--- config.mk ---
export PLATFORM = asap7
export DESIGN_NAME = booth8_pp_gen
export DESIGN_NICKNAME = d
export VERILOG_FILES = /design/src/rtl/booth8_pp_gen.sv
export SDC_FILE = /design/constraint.sdc
export NUM_CORES = 1
export LEC_CHECK = 0
export BUFFER_PORTS_ARGS = -buffer_cell BUFx2_ASAP7_75t_R
export CORE_MARGIN = 1
export CORE_UTILIZATION = 57
export CORNER = TC
export DETAILED_ROUTE_END_ITERATION = 6
export PLACE_DENSITY = 0.81
export SYNTH_ARGS = -nofsm -noshare
export SYNTH_HDL_FRONTEND = slang
export SYNTH_SLANG_ARGS = --single-unit
--- constraint.sdc ---
# times in ps, capacitances in fF
create_clock -name clk -period 330 [get_ports clk]
set_input_delay 33 -clock clk [delete_from_list [all_inputs] [get_ports clk]]
set_output_delay 33 -clock clk [all_outputs]
set_load 0.5 [all_outputs]
--- src/rtl/booth8_pp_gen.sv ---
// Radix-8 Booth front end: latches X/Y, builds 3X, recodes Y into digits
// and streams one signed partial product per cycle with start/done control.
//
// Ports:
//   clk          rising-edge clock
//   rst          synchronous active-low reset
//   go           start request, honoured only in IDLE
//   multiplicand signed X, captured on the go cycle
//   multiplier   signed Y, captured on the go cycle
//   busy         high in every state except IDLE
//   start        one-cycle clear strobe to the adder network
//   done         one-cycle product-valid strobe to the adder network
//   pp           signed partial product d*X (k+3 bits), zero outside ACC
module booth8_pp_gen #(
    parameter int k = 4
) (
    input  logic         clk,
    input  logic         rst,
    input  logic         go,
    input  logic [k-1:0] multiplicand,
    input  logic [k-1:0] multiplier,
    output logic         busy,
    output logic         start,
    output logic         done,
    output logic [k+2:0] pp
);

    localparam int N  = (k + 2) / 3;
    localparam int YE = 3 * N;
    localparam int YW = YE + 1;
    localparam int KE = k + 3;
    localparam int K2 = k + 2;
    localparam int CW = (N > 1) ? $clog2(N) : 1;

    typedef enum logic [1:0] {
        S_IDLE,
        S_START,
        S_ACC,
        S_DONE
    } state_t;

    state_t r_state;
    state_t w_next;

    logic signed [k-1:0]  r_x;
    logic signed [k+1:0]  r_x3;
    logic        [YW-1:0] r_ysr;
    logic        [CW-1:0] r_cnt;

    logic signed [YE-1:0] w_ysext;
    logic signed [k+1:0]  w_x3;
    logic                 w_last;
    logic                 w_pp_en;

    logic        [3:0]    w_grp;
    logic                 w_neg;
    logic        [2:0]    w_g;
    logic        [2:0]    w_mag;
    logic signed [k+2:0]  w_x1;
    logic signed [k+2:0]  w_x2;
    logic signed [k+2:0]  w_x3e;
    logic signed [k+2:0]  w_x4;
    logic signed [k+2:0]  w_sel;
    logic signed [k+2:0]  w_pp;

    // Sign-extend Y to the full digit span so the top digit is correct
    // for negative multipliers without a correction cycle.
    assign w_ysext = YE'($signed(multiplier));
    assign w_x3    = K2'(r_x) + (K2'(r_x) <<< 1);
    assign w_last  = (r_cnt == CW'(N - 1));

    always_ff @(posedge clk) begin
        if (!rst) begin
            r_state <= S_IDLE;
        end else begin
            r_state <= w_next;
        end
    end

    always_comb begin
        w_next  = r_state;
        busy    = 1'b1;
        start   = 1'b0;
        done    = 1'b0;
        w_pp_en = 1'b0;
        unique case (r_state)
            S_IDLE: begin
                busy = 1'b0;
                if (go) begin
                    w_next = S_START;
                end
            end
            S_START: begin
                start  = 1'b1;
                w_next = S_ACC;
            end
            S_ACC: begin
                w_pp_en = 1'b1;
                if (w_last) begin
                    w_next = S_DONE;
                end
            end
            S_DONE: begin
                done   = 1'b1;
                w_next = S_IDLE;
            end
            default: begin
                w_next = S_IDLE;
            end
        endcase
    end

    always_ff @(posedge clk) begin
        if (!rst) begin
            r_x   <= '0;
            r_x3  <= '0;
            r_ysr <= '0;
            r_cnt <= '0;
        end else begin
            unique case (r_state)
                S_IDLE: begin
                    if (go) begin
                        r_x   <= multiplicand;
                        r_ysr <= {w_ysext, 1'b0};
                    end
                end
                S_START: begin
                    r_x3  <= w_x3;
                    r_cnt <= '0;
                end
                S_ACC: begin
                    r_ysr <= YW'($signed(r_ysr) >>> 3);
                    r_cnt <= r_cnt + 1'b1;
                end
                default: begin
                end
            endcase
        end
    end

    // Digit recode: for a negative group the magnitude is the weighted
    // sum of the inverted low bits (4 - 2*b2 - b1 - b0).
    assign w_grp = r_ysr[3:0];
    assign w_neg = w_grp[3];
    assign w_g   = w_neg ? ~w_grp[2:0] : w_grp[2:0];
    assign w_mag = 3'({w_g[2], w_g[1]}) + 3'(w_g[0]);

    assign w_x1  = KE'(r_x);
    assign w_x2  = w_x1 <<< 1;
    assign w_x4  = w_x1 <<< 2;
    assign w_x3e = KE'(r_x3);

    always_comb begin
        w_sel = '0;
        unique case (1'b1)
            (w_mag == 3'd1): w_sel = w_x1;
            (w_mag == 3'd2): w_sel = w_x2;
            (w_mag == 3'd3): w_sel = w_x3e;
            (w_mag == 3'd4): w_sel = w_x4;
            default:         w_sel = '0;
        endcase
    end

    // k+3 bits hold +2^(k+1), so -4 * (most negative X) negates cleanly.
    assign w_pp = w_neg ? -w_sel : w_sel;
    assign pp   = w_pp_en ? w_pp : '0;

endmodule

==> impl_summary.md, run 1 <==
CTS
In this run the number of H-tree levels came out at 1. TritonCTS built the clock tree. For the worst-skew pair, the clock arrives at the later sink with an insertion delay of 45 ps.

Clock tree synthesis found a total of 19 sinks. CTS placed an instance of BUFx2_ASAP7_75t_R at the clock tree root. The maximum clock insertion buffer count is 2. After clock tree synthesis, the clock-pin slew on the worst setup and hold paths is 31 ps. Counting the buffers created by CTS gives 3.

Yosys
The synthesized instance count is ~150. For this run, the number of Yosys warnings is 1. In the post-synthesis netlist, the biggest area contributors are DFFHQNx1_ASAP7_75t_R 30%, OA211x2_ASAP7_75t_R 11%, AO21x1_ASAP7_75t_R 9.3%. The share of Yosys cell area claimed by the top area cell type is 0.296.

Summing every instance area after synthesis gives ~19 µm². The share of the Yosys chip area taken by registers is 0.296. In this run, distinct cell masters in the synthesized netlist total 27.

Of all cell types, the one taking the most synthesized area is DFFHQNx1_ASAP7_75t_R. The synthesized flop and latch total is 19. The number of nets handed over by synthesis was 163. The flip-flop cell with the highest count after synthesis is DFFHQNx1_ASAP7_75t_R. Averaged over all synthesized cells, the footprint is 0.123 µm². The share of flip-flops with an asynchronous set or reset after synthesis is 0.

Hold path
The min-delay analysis places its worst path in the category primary input to register.

Run status
The final reports fail on negative setup slack. The flow ran to the end, but the final reports show violations.

Worst setup path
The timing endpoint of the critical path is pp[3]. The kind of critical path is register to output port. The capture instance of the worst register-to-register path is r_ysr[3]$_SDFFE_PN0P_. The length in cells of the worst reg-to-reg path is 4.

The highest net fanout along the worst path is 7. The worst setup slack for register-to-register paths is 106 ps. Data on the critical path is required at its endpoint by 297 ps. The worst setup path is launched from a register. The launching element of the worst setup path is r_ysr[2]$_SDFFE_PN0P_. The critical register-to-register path startpoint is r_state[0]$_SDFFE_PN0P_. For the worst setup path, the data arrival time is between 300 and 400 ps. The worst setup path is captured at an output port.

GRT
The global-route wire length before repair is 565 µm. The pin count of the biggest net entering global routing is 20. For this run the aggregate overflow at the end of global routing stands at 0. The via count of the first global-routing pass is between 1000 and 1500.

For this run, the total global-route usage over all layers was measured as 0.0720.

Final layout
The top cell types in the final layout, fill and taps aside, are 21 x BUFx3_ASAP7_75t_R, 20 x AO21x1_ASAP7_75t_R, 18 x BUFx2_ASAP7_75t_R. The repair_antennas step left the layout with diodes totalling 0. At the end of the flow the core is filled with cells to 0.731. The share of post-route cells with drive strength above 1 is 0.525.

The layout overhead on the synthesized area is 19.5%. The layout has 172 filler cells. The most frequent standard cell in the layout excluding fill and tap cells is BUFx3_ASAP7_75t_R. The number of nets in the layout is 195.

STA
On the final layout, the worst hold slack is 20.9 ps. The ratio of final minimum period to clock period is 1.12. Once routing completed, OpenROAD measured the worst setup slack at -40.7 ps. The final worst clock skew is between 3 and 4 ps. Setup violations remaining at the end of the flow were counted as 6.

At the pin with the least slew margin, the transition time is 76.1 ps. Derived from the worst setup path, the maximum achievable clock frequency is 2.70 GHz. In this run the tightest slew margin relative to its limit is 0.762. The final-report hold violation count is 0.

The final number of max-transition violations is 0. The time the final worst path needs with I/O delays and setup is 371 ps. Setup repair after global routing could not meet its margin everywhere.

Drt
The count of vias placed by the detailed router is between 1000 and 1500. After detailed routing, the average wire length per cell comes to 1.50 µm. Wire segments on M3 add up to roughly 180 µm in the final route.

Summed over all layers, the routed wires come to 335 µm. The routed design uses 26 µm of M4 wire. The first detailed-routing pass ran for 3 iterations. The number of routed nets with antenna violations is 0. The top routing layer in use is M5.

After detailed routing, the wire length on M2 is approximately 120 µm. The initial DRC count is 30. Using the TritonRoute via totals, the vias-per-cell ratio works out to about 6.2. For this run, design rule violations remaining after detail routing come to 0.

Floorplan
The initial utilization of the core area, before any placement, comes to 0.611. The floorplan step defined a die boundary enclosing between 50 and 60 µm². After floorplanning, the core was sized to cover 30.6 µm². The floorplan has 20 rows. Pin placement for this block handled 21 I/O pins. The floorplan step set the die height to 7.73 µm. The floorplan die width is a little under 8 µm.

Pwr
Summed over all cells, the static leakage comes to 21.3 nW. The power density over the cells is 9500 nW/µm². The worst ir drop on vdd is around 0.0049 V.

Placement
Buffers placed on the I/O ports in this run total 20. At the end of routability-driven placement, the weighted congestion stood at 0.516. Once detailed placement completed, the half-perimeter wirelength came to 262 µm. The worst slack at placement is 3.97 ps.

Job
The number of max-cap violations is 0.
==> timing repair <==
action                                  4_1_cts  5_1_grt
endpoints found under the hold margin         0        0
setup buffers                                 5        1
pin swaps                                    14        1
endpoints found under the setup margin        6        6
hold buffers                                  0        0
gates resized for setup                      12        0
==> logic make-up (layout without fill, tap and decap cells) <==
| kind of cell | Yosys count | count (layout) | share of synthesized area |
|---|---|---|---|
| buffers and inverters | 23 | 54 | 0.0802 |
| XOR/XNOR | 9 | 9 | 0.0787 |
| AND/OR/NAND/NOR | 50 | 50 | 0.245 |
| AO/OA/AOI/OAI | 51 | 51 | 0.301 |
| flip-flops | 19 | 19 | 0.296 |
==> worst min path at each step <==
stage / start / endpoint / slack (ps) / cells past startpoint
after detailed placement: multiplicand[2] / r_x[2]$_SDFFE_PN0P_ / 75 / 3
after floorplan: rst / r_x3[1]$_SDFFE_PN0P_ / 56 / 1
after global routing: multiplicand[2] / r_x[2]$_SDFFE_PN0P_ / 19 / 3
final: multiplicand[2] / r_x[2]$_SDFFE_PN0P_ / 21 / 3
after global placement: multiplicand[2] / r_x[2]$_SDFFE_PN0P_ / 75 / 3
after CTS: multiplicand[2] / r_x[2]$_SDFFE_PN0P_ / 20 / 3
==> metal layers <==
layer | GRT usage | up-vias
M4 | 0.0238 | 6
M2 | 0.144 | 736
M5 | 0.0186 | 0
M7 | 0 | -
M1 | - | 594
M6 | 0 | 0
M3 | 0.161 | 51
==> state kept, by name, summed over array words and instances, names as in the netlist <==
name,count
r_x3,6
r_ysr,6
r_x,4
r_state,2
r_cnt,1
==> cells in the mapped netlist (2+ instances only) <==
master,instances
AND2x2_ASAP7_75t_R,12
AND3x1_ASAP7_75t_R,6
AND3x2_ASAP7_75t_R,2
AO21x1_ASAP7_75t_R,20
BUFx2_ASAP7_75t_R,6
BUFx6f_ASAP7_75t_R,3
DFFHQNx1_ASAP7_75t_R,19
INVx1_ASAP7_75t_R,13
NAND2x1_ASAP7_75t_R,11
NOR2x1_ASAP7_75t_R,5
OA211x2_ASAP7_75t_R,17
OA21x2_ASAP7_75t_R,5
OA222x2_ASAP7_75t_R,3
OAI21x1_ASAP7_75t_R,3
OR3x1_ASAP7_75t_R,9
XNOR2x1_ASAP7_75t_R,2
XOR2x2_ASAP7_75t_R,6
==> where the power goes <==
| part | internal (W) | switching (W) | leakage [nW] |
|---|---|---|---|
| Combinational | 0.0000521 | 0.0000402 | 16.5 |
| Clock | 0.0000124 | 0.0000204 | 0.273 |
| Sequential | 0.0000788 | 0.00000870 | 4.48 |
==> critical path, cell delays in order, from the launching register on <==
cell and delay (ps):
DFFHQNx2_ASAP7_75t_R 82, AND2x2_ASAP7_75t_R 30, AO21x1_ASAP7_75t_R 23, OR3x1_ASAP7_75t_R 30, OA211x2_ASAP7_75t_R 38, AO21x1_ASAP7_75t_R 24, XOR2x2_ASAP7_75t_R 33, AND2x4_ASAP7_75t_R 18
BUFx6f_ASAP7_75t_R 14
==> final cells by class <==
class | instances | area (µm²) | share of cell area
Multi-Input combinational cell | 110 | 11.7 | 0.522
Sequential cell | 19 | 5.60 | 0.250
Timing Repair Buffer | 36 | 3.00 | 0.134
Tap cell | 40 | 1.17 | 0.0521
Inverter | 14 | 0.642 | 0.0287
Clock buffer | 4 | 0.292 | 0.0130
==> stage by stage <==
stage               setup TNS (ps)  area (µm²)  power [W]  instances
CTS                           -221        22.3   0.000212        222
global placement                 0        21.3   0.000174        213
finish                        -216        22.4   0.000213        223
detailed placement               0        21.3   0.000176        213
global route                  -275        22.4   0.000220        223
floorplan                        0        18.7   0.000164        152
(Power assumes the default switching activity.)
==> inputs of run 2 (changes only) <==
--- a/config.mk
+++ b/config.mk
@@ -9,6 +9,7 @@
 export CORE_MARGIN = 1
 export CORE_UTILIZATION = 57
 export CORNER = TC
+export CTS_BUF_LIST = BUFx16f_ASAP7_75t_R
 export DETAILED_ROUTE_END_ITERATION = 6
 export PLACE_DENSITY = 0.81
 export SYNTH_ARGS = -nofsm -noshare
==> run 2 against run 1 <==
Net effect: the run still ends with negative setup slack unresolved; sequential cell count stayed put; non-clock buffer count stayed put; fmax is 4.2% higher; critical path type unchanged; largest power group unchanged.
==> impl_summary.md, run 2 (synthesis results as in run 1) <==
Job
The number of max-cap violations came to 0 (unchanged).

Final layout
The layout overhead on the synthesized area was 23.2% (was 19.5%). The share of post-route cells with drive strength above 1 is 0.519 (was 0.525). The final design utilization was 0.753 (was 0.731). The number of nets in the layout is 195 (unchanged). The count of fill cells added during filler insertion is 154 (was 172).

Largest registers: r_x3 x6, r_ysr x6, r_x x4 (unchanged). Highest-count cells in the layout ignoring fill and taps: 20 x AO21x1_ASAP7_75t_R, 19 x BUFx3_ASAP7_75t_R, 17 x OA211x2_ASAP7_75t_R (was 21 x BUFx3_ASAP7_75t_R, 20 x AO21x1_ASAP7_75t_R, 18 x BUFx2_ASAP7_75t_R). The most frequent standard cell in the layout excluding fill and tap cells was AO21x1_ASAP7_75t_R (was BUFx3_ASAP7_75t_R). The number of antenna diodes was 0 (unchanged).

CTS
The library cell used as clock root buffer is BUFx16f_ASAP7_75t_R (was BUFx2_ASAP7_75t_R). The CTS tree is built (unchanged). The total number of clock tree sinks was 19 (unchanged). The clock slew at the register clock pins of the worst setup and hold paths came to 9 ps (was 31 ps). The number of buffers created by CTS came to 3 (unchanged). The maximum clock insertion buffer count was 2 (unchanged). The deepest level of the CTS H-tree came to 1 (unchanged). The number of hold-repair buffers added at the cts stage was 0 (unchanged). The clock insertion delay at the later pin of the skew report is 36 ps (was 45 ps).

Drt
The final routed DRC violation total was 0 (unchanged). The initial DRC count is 25 (was 30). The aggregate routed wire length is 350 µm (was 335 µm). The count of vias placed by the detailed router is 1442 (was 1387). The total length of routed M3 wires is 185 µm (was 180 µm). The number of routed nets with antenna violations was 0 (unchanged). The M2 layer wirelength in the final routing came to 127 µm (was 123 µm). The number of detailed-route iterations in the first pass is 4 (was 3).

The number of vias per cell is 6.47 (was 6.22). The length of routed M4 wiring is 29 µm (was 26 µm). The post-detailed-route wirelength per cell is 1.57 µm (was 1.50 µm).

Placement
The routability congestion estimate is 0.516 (unchanged). The placed wire-length estimate after detailed placement is 262 µm (unchanged). The number of port buffers is 20 (unchanged).

GRT
The pin count of the biggest net entering global routing is 20 (unchanged). The via count of the first global-routing pass was 1411 (was 1390). The global-route wire length before repair is 591 µm (was 565 µm). The final global-route overflow total is 0 (unchanged). The global-route usage over all layers is 0.0762 (was 0.0720).

Pwr
The power density over the cells is 11800 nW/µm² (was 9500 nW/µm²). The leakage power of the design is 22.4 nW (was 21.3 nW). The worst ir drop on vdd came to 0.00727 V (was 0.00494 V).

STA
The worst-margin pin slew was 77.5 ps (was 76.1 ps). The final number of max-transition violations is 0 (unchanged). The final-report hold violation count was 0 (unchanged). The final worst clock skew is 1.55 ps (was 3.51 ps). The worst hold margin came to 37.0 ps (was 20.9 ps). The setup TNS after final layout came to -126 ps (was -216 ps). The time the final worst path needs with I/O delays and setup was 356 ps (was 371 ps). The tightest slew margin relative to the limit is 0.758 (was 0.762). The achievable clock frequency is 2.81 GHz (was 2.70 GHz).

The ratio of final minimum period to clock period is 1.08 (was 1.12). The final-report setup violation count came to 6 (unchanged). RSZ-0062 raised after global routing: yes (unchanged).

The worst setup margin is -25.7 ps (was -40.7 ps).

Run status
Result of the run: finished, violations left (unchanged). Failing checks: negative setup slack (unchanged).

Floorplan
The effective utilization at floorplan is 0.611 (unchanged). The floorplan die area came to 59.8 µm² (unchanged). The floorplan die width is 7.73 µm (unchanged). The die boundary height is 7.73 µm (unchanged). The I/O pin total was 21 (unchanged). The core footprint is 30.6 µm² (unchanged).

The number of placement rows is 20 (unchanged).

Worst setup path
The data required time of the critical path came to 297 ps (about the same). The arrival time of the worst setup path came to 323 ps (was 338 ps). The kind of end point of the critical path is an output port (unchanged). The worst setup slack for register-to-register paths is 104 ps (was 106 ps).

The highest net fanout along the worst path is 7 (unchanged). The startpoint class of the critical path is a register (unchanged). The kind of critical path is register to output port (unchanged).

Hold path
The class of the tightest hold or removal check is primary input to register (unchanged).
==> run 2: cell count changes in the layout (fill, tap and decap cells not counted), sizes merged <==
cell / previous run / this run
INV: 14 / 15
BUF: 40 / 39
==> run 2: metrics by stage <==
| stage | setup slack (ps) | power (W) | instance area (µm²) | std cells |
|---|---|---|---|---|
| after floorplan | 32.7 | 0.000164 | 18.7 | 152 |
| after global placement | 7.09 | 0.000174 | 21.3 | 213 |
| after detailed placement | 3.97 | 0.000176 | 21.3 | 213 |
| after CTS | -28.0 | 0.000271 | 23.0 | 222 |
| after global routing | -33.8 | 0.000280 | 23.1 | 223 |
| final | -25.7 | 0.000272 | 23.1 | 223 |
==> run 2: path summary, 6_finish.rpt <==
path | startpoint | endpoint | cells past startpoint
max | r_ysr[2]$_SDFFE_PN0P_ | pp[3] | 8
max reg2reg | r_state[0]$_SDFFE_PN0P_ | r_ysr[2]$_SDFFE_PN0P_ | 4
min reg2reg | r_cnt$_SDFFE_PN0P_ | r_cnt$_SDFFE_PN0P_ | 2
min | multiplicand[2] | r_x[2]$_SDFFE_PN0P_ | 3
==> run 2: where the power goes <==
part	internal, W	switching (W)	total, W
sequential	0.0000803	0.00000858	0.0000889
clock	0.0000634	0.0000262	0.0000897
combinational	0.0000523	0.0000411	0.0000934
==> run 2: metal layers <==
layer	up-vias	global-route usage	part of all wire
M7	-	0	0
M6	0	0	0
M5	0	0.0207	0.020
M4	11	0.0266	0.083
M3	64	0.170	0.53
M2	775	0.151	0.36
M1	592	-	-
==> run 2: final cells by class <==
class / instances / area [µm²] / area share
Clock buffer: 3 / 0.962 / 0.0417
Inverter: 14 / 0.642 / 0.0278
Tap cell: 40 / 1.17 / 0.0506
Clock inverter: 1 / 0.0437 / 0.00190
Sequential cell: 19 / 5.60 / 0.243
Multi-Input combinational cell: 110 / 11.7 / 0.506
Timing Repair Buffer: 36 / 2.97 / 0.129
==> run 2: repair_timing <==
action | 4_1_cts | 5_1_grt
gates resized for setup | 9 | 1
setup endpoints to repair | 5 | 6
pin swaps | 8 | 4
setup buffers | 5 | 1
==> run 2: worst max-delay path, cell delays in order, from the launching register on <==
cell	delay [ps]
DFFHQNx2_ASAP7_75t_R	75
AND2x2_ASAP7_75t_R	30
AO21x1_ASAP7_75t_R	23
OR3x1_ASAP7_75t_R	30
OA211x2_ASAP7_75t_R	38
AO21x1_ASAP7_75t_R	24
XOR2x2_ASAP7_75t_R	33
AND2x4_ASAP7_75t_R	18
BUFx6f_ASAP7_75t_R	14
==> inputs of run 3 (changes only) <==
--- a/config.mk
+++ b/config.mk
@@ -12,6 +12,7 @@
 export CTS_BUF_LIST = BUFx16f_ASAP7_75t_R
 export DETAILED_ROUTE_END_ITERATION = 6
 export PLACE_DENSITY = 0.81
+export SKIP_LAST_GASP = 1
 export SYNTH_ARGS = -nofsm -noshare
 export SYNTH_HDL_FRONTEND = slang
 export SYNTH_SLANG_ARGS = --single-unit
==> run 3 against run 2 <==
Net effect: the run still ends with negative setup slack unresolved; sequential share of layout area barely moved; register-to-register slack about the same; core utilization hardly changed; fmax unchanged; highest routed layer unchanged.
==> impl_summary.md, run 3 (synthesis results as in run 1) <==
Drt
The count of vias placed by the detailed router came to 1442 (unchanged). The number of vias per cell is 6.47 (unchanged). The number of detailed-route iterations in the first pass is 4 (unchanged). The post-detailed-route wirelength per cell was 1.57 µm (unchanged).

The initial DRC count is 25 (unchanged). The aggregate routed wire length came to 350 µm (unchanged). The M2 layer wirelength in the final routing is 127 µm (unchanged). The final routed DRC violation total came to 0 (unchanged). The length of routed M4 wiring is 29 µm (unchanged). The number of routed nets with antenna violations was 0 (unchanged). The total length of routed M3 wires came to 185 µm (unchanged).

STA
The achievable clock frequency is 2.81 GHz (unchanged). The worst-margin pin slew is 77.5 ps (unchanged). The final number of max-transition violations is 0 (unchanged).

The final-report setup violation count is 6 (unchanged). The time the final worst path needs with I/O delays and setup came to 356 ps (unchanged). The setup TNS after final layout is -127 ps (was -126 ps). The ratio of final minimum period to clock period was 1.08 (unchanged).

The final-report hold violation count was 0 (unchanged). The tightest slew margin relative to the limit is 0.758 (unchanged). The worst setup margin was -25.7 ps (unchanged). RSZ-0062 raised after global routing: yes (unchanged). The final worst clock skew is 1.55 ps (unchanged).

Worst setup path
The length in cells of the worst reg-to-reg path is 4 (unchanged). The arrival time of the worst setup path came to 323 ps (about the same). The cell with the largest stage delay on the worst path is DFFHQNx2_ASAP7_75t_R (unchanged). The worst setup slack for register-to-register paths is 104 ps (about the same).

The kind of end point of the critical path is an output port (unchanged). The kind of critical path is register to output port (unchanged). The most common cell type on the critical path is AO21x1_ASAP7_75t_R (unchanged). The biggest cell delay along the critical path came to 75 ps (about the same).

Ordered list of cells on the worst path: AND2x2 > AO21x1 > OR3x1 > OA211x2 > AO21x1 > XOR2x2 > AND2x4 > BUFx6f (unchanged). The total buffers and inverters traversed by the critical path is 1 (unchanged). The capture instance of the worst register-to-register path is r_ysr[2]$_SDFFE_PN0P_ (unchanged). The timing endpoint of the critical path is pp[3] (unchanged). The total stage count of the critical path is 8 (unchanged). The data required time of the critical path is 297 ps (about the same). The startpoint class of the critical path was a register (unchanged). The gate family responsible for the most delay along the worst path is compound AO/OA/AOI/OAI gates (unchanged). The critical register-to-register path startpoint is r_state[0]$_SDFFE_PN0P_ (unchanged). The highest net fanout along the worst path is 7 (unchanged).

The launching element of the worst setup path was r_ysr[2]$_SDFFE_PN0P_ (unchanged).

Final layout
The layout overhead on the synthesized area is 23.1% (was 23.2%). The number of antenna diodes is 0 (unchanged). The share of post-route cells with drive strength above 1 is 0.519 (unchanged). The most frequent standard cell in the layout excluding fill and tap cells is AO21x1_ASAP7_75t_R (unchanged).

Highest-count cells in the layout ignoring fill and taps: 20 x AO21x1_ASAP7_75t_R, 18 x BUFx3_ASAP7_75t_R, 17 x OA211x2_ASAP7_75t_R, 17 x BUFx2_ASAP7_75t_R, 15 x DFFHQNx1_ASAP7_75t_R (was 20 x AO21x1_ASAP7_75t_R, 19 x BUFx3_ASAP7_75t_R, 17 x OA211x2_ASAP7_75t_R). Largest registers: r_x3 x6, r_ysr x6, r_x x4 (unchanged). The number of nets in the layout came to 195 (unchanged).

Floorplan
The I/O pin total came to 21 (unchanged). The number of placement rows is 20 (unchanged). The core footprint is 30.6 µm² (unchanged). The die boundary height is 7.73 µm (unchanged).

The floorplan die area is 59.8 µm² (unchanged). The effective utilization at floorplan is 0.611 (unchanged). The floorplan die width was 7.73 µm (unchanged).

CTS
The deepest level of the CTS H-tree is 1 (unchanged). The maximum clock insertion buffer count was 2 (unchanged). The number of buffers created by CTS is 3 (unchanged). The clock insertion delay at the later pin of the skew report was 36 ps (about the same). The total number of clock tree sinks is 19 (unchanged). The number of hold-repair buffers added at the cts stage is 0 (unchanged).

The clock slew at the register clock pins of the worst setup and hold paths is 9 ps (about the same). The library cell used as clock root buffer was BUFx16f_ASAP7_75t_R (unchanged). The CTS tree is built (unchanged).

Placement
The number of port buffers is 20 (unchanged). The placed wire-length estimate after detailed placement was 262 µm (unchanged). The routability congestion estimate is 0.516 (unchanged). The worst slack at placement is 3.97 ps (unchanged).

Pwr
The leakage power of the design is 22.3 nW (was 22.4 nW). The total power was 0.000272 W (about the same). The power density over the cells is 11800 nW/µm² (about the same). The worst ir drop on vdd is 0.00727 V (about the same).

Run status
Failing checks: negative setup slack (unchanged). Result of the run: finished, violations left (unchanged).

GRT
The pin count of the biggest net entering global routing was 20 (unchanged). The global-route wire length before repair came to 591 µm (unchanged). The global-route usage over all layers came to 0.0762 (unchanged). The final global-route overflow total is 0 (unchanged). The via count of the first global-routing pass is 1411 (unchanged).

Job
The number of max-cap violations is 0 (unchanged).

Hold path
The number of stages on the worst hold path is 3 (unchanged). The class of the tightest hold or removal check is primary input to register (unchanged).
run 3: cell count changes in the layout (fill, tap and decap cells not counted):
| cell | before | now |
|---|---|---|
| BUFx2_ASAP7_75t_R | 16 | 17 |
| BUFx3_ASAP7_75t_R | 19 | 18 |
run 3: area by class of cell:
type                            instances  area (µm²)
Clock buffer                            3       0.962
Sequential cell                        19        5.60
Timing Repair Buffer                   36        2.96
Fill cell                             155        7.57
Multi-Input combinational cell        110        11.7
Clock inverter                          1      0.0437
Inverter                               14       0.642
Tap cell                               40        1.17
run 3: repair_timing:
action                                  4_1_cts  5_1_grt
endpoints found under the setup margin        5        6
pin swaps                                     8        4
setup buffers                                 5        1
gates resized for setup                       7        2
run 3: per-stage QoR:
stage / hold slack, ps / utilization / instances / cell area [µm²]
floorplan: 55.7 / - / 152 / 18.7
global placement: 74.9 / 0.697 / 213 / 21.3
detailed placement: 75.4 / 0.697 / 213 / 21.3
CTS: 36.8 / 0.749 / 222 / 22.9
global route: 37.0 / 0.753 / 223 / 23.1
finish: 37.0 / 0.753 / 223 / 23.1
run 3: worst min-delay path by stage:
stage | startpoint | endpoint | slack [ps]
after CTS | multiplicand[2] | r_x[2]$_SDFFE_PN0P_ | 37
after global placement | multiplicand[2] | r_x[2]$_SDFFE_PN0P_ | 75
after detailed placement | multiplicand[2] | r_x[2]$_SDFFE_PN0P_ | 75
final | multiplicand[2] | r_x[2]$_SDFFE_PN0P_ | 37
after global routing | multiplicand[2] | r_x[2]$_SDFFE_PN0P_ | 37
after floorplan | rst | r_x3[1]$_SDFFE_PN0P_ | 56
run 3: per-layer routing:
metal,part of all wire,GRT usage
M5,0.020,0.0207
M6,0,0
M3,0.53,0.170
M2,0.36,0.151
M7,0,0
M4,0.083,0.0266
run 3: where the power goes:
| group | internal, W | switching (W) | total (W) |
|---|---|---|---|
| registers | 0.0000803 | 0.00000858 | 0.0000889 |
| clock network | 0.0000634 | 0.0000262 | 0.0000897 |
| logic | 0.0000522 | 0.0000411 | 0.0000933 |
| total | 0.000196 | 0.0000759 | 0.000272 |
run 3: tightest hold or removal path: cells and delay by family:
| kind | cells | cell delay, ps |
|---|---|---|
| AO/OA/AOI/OAI | 1 | 19 |
| buffers and inverters | 1 | 15 |
| AND/OR/NAND/NOR | 1 | 18 |
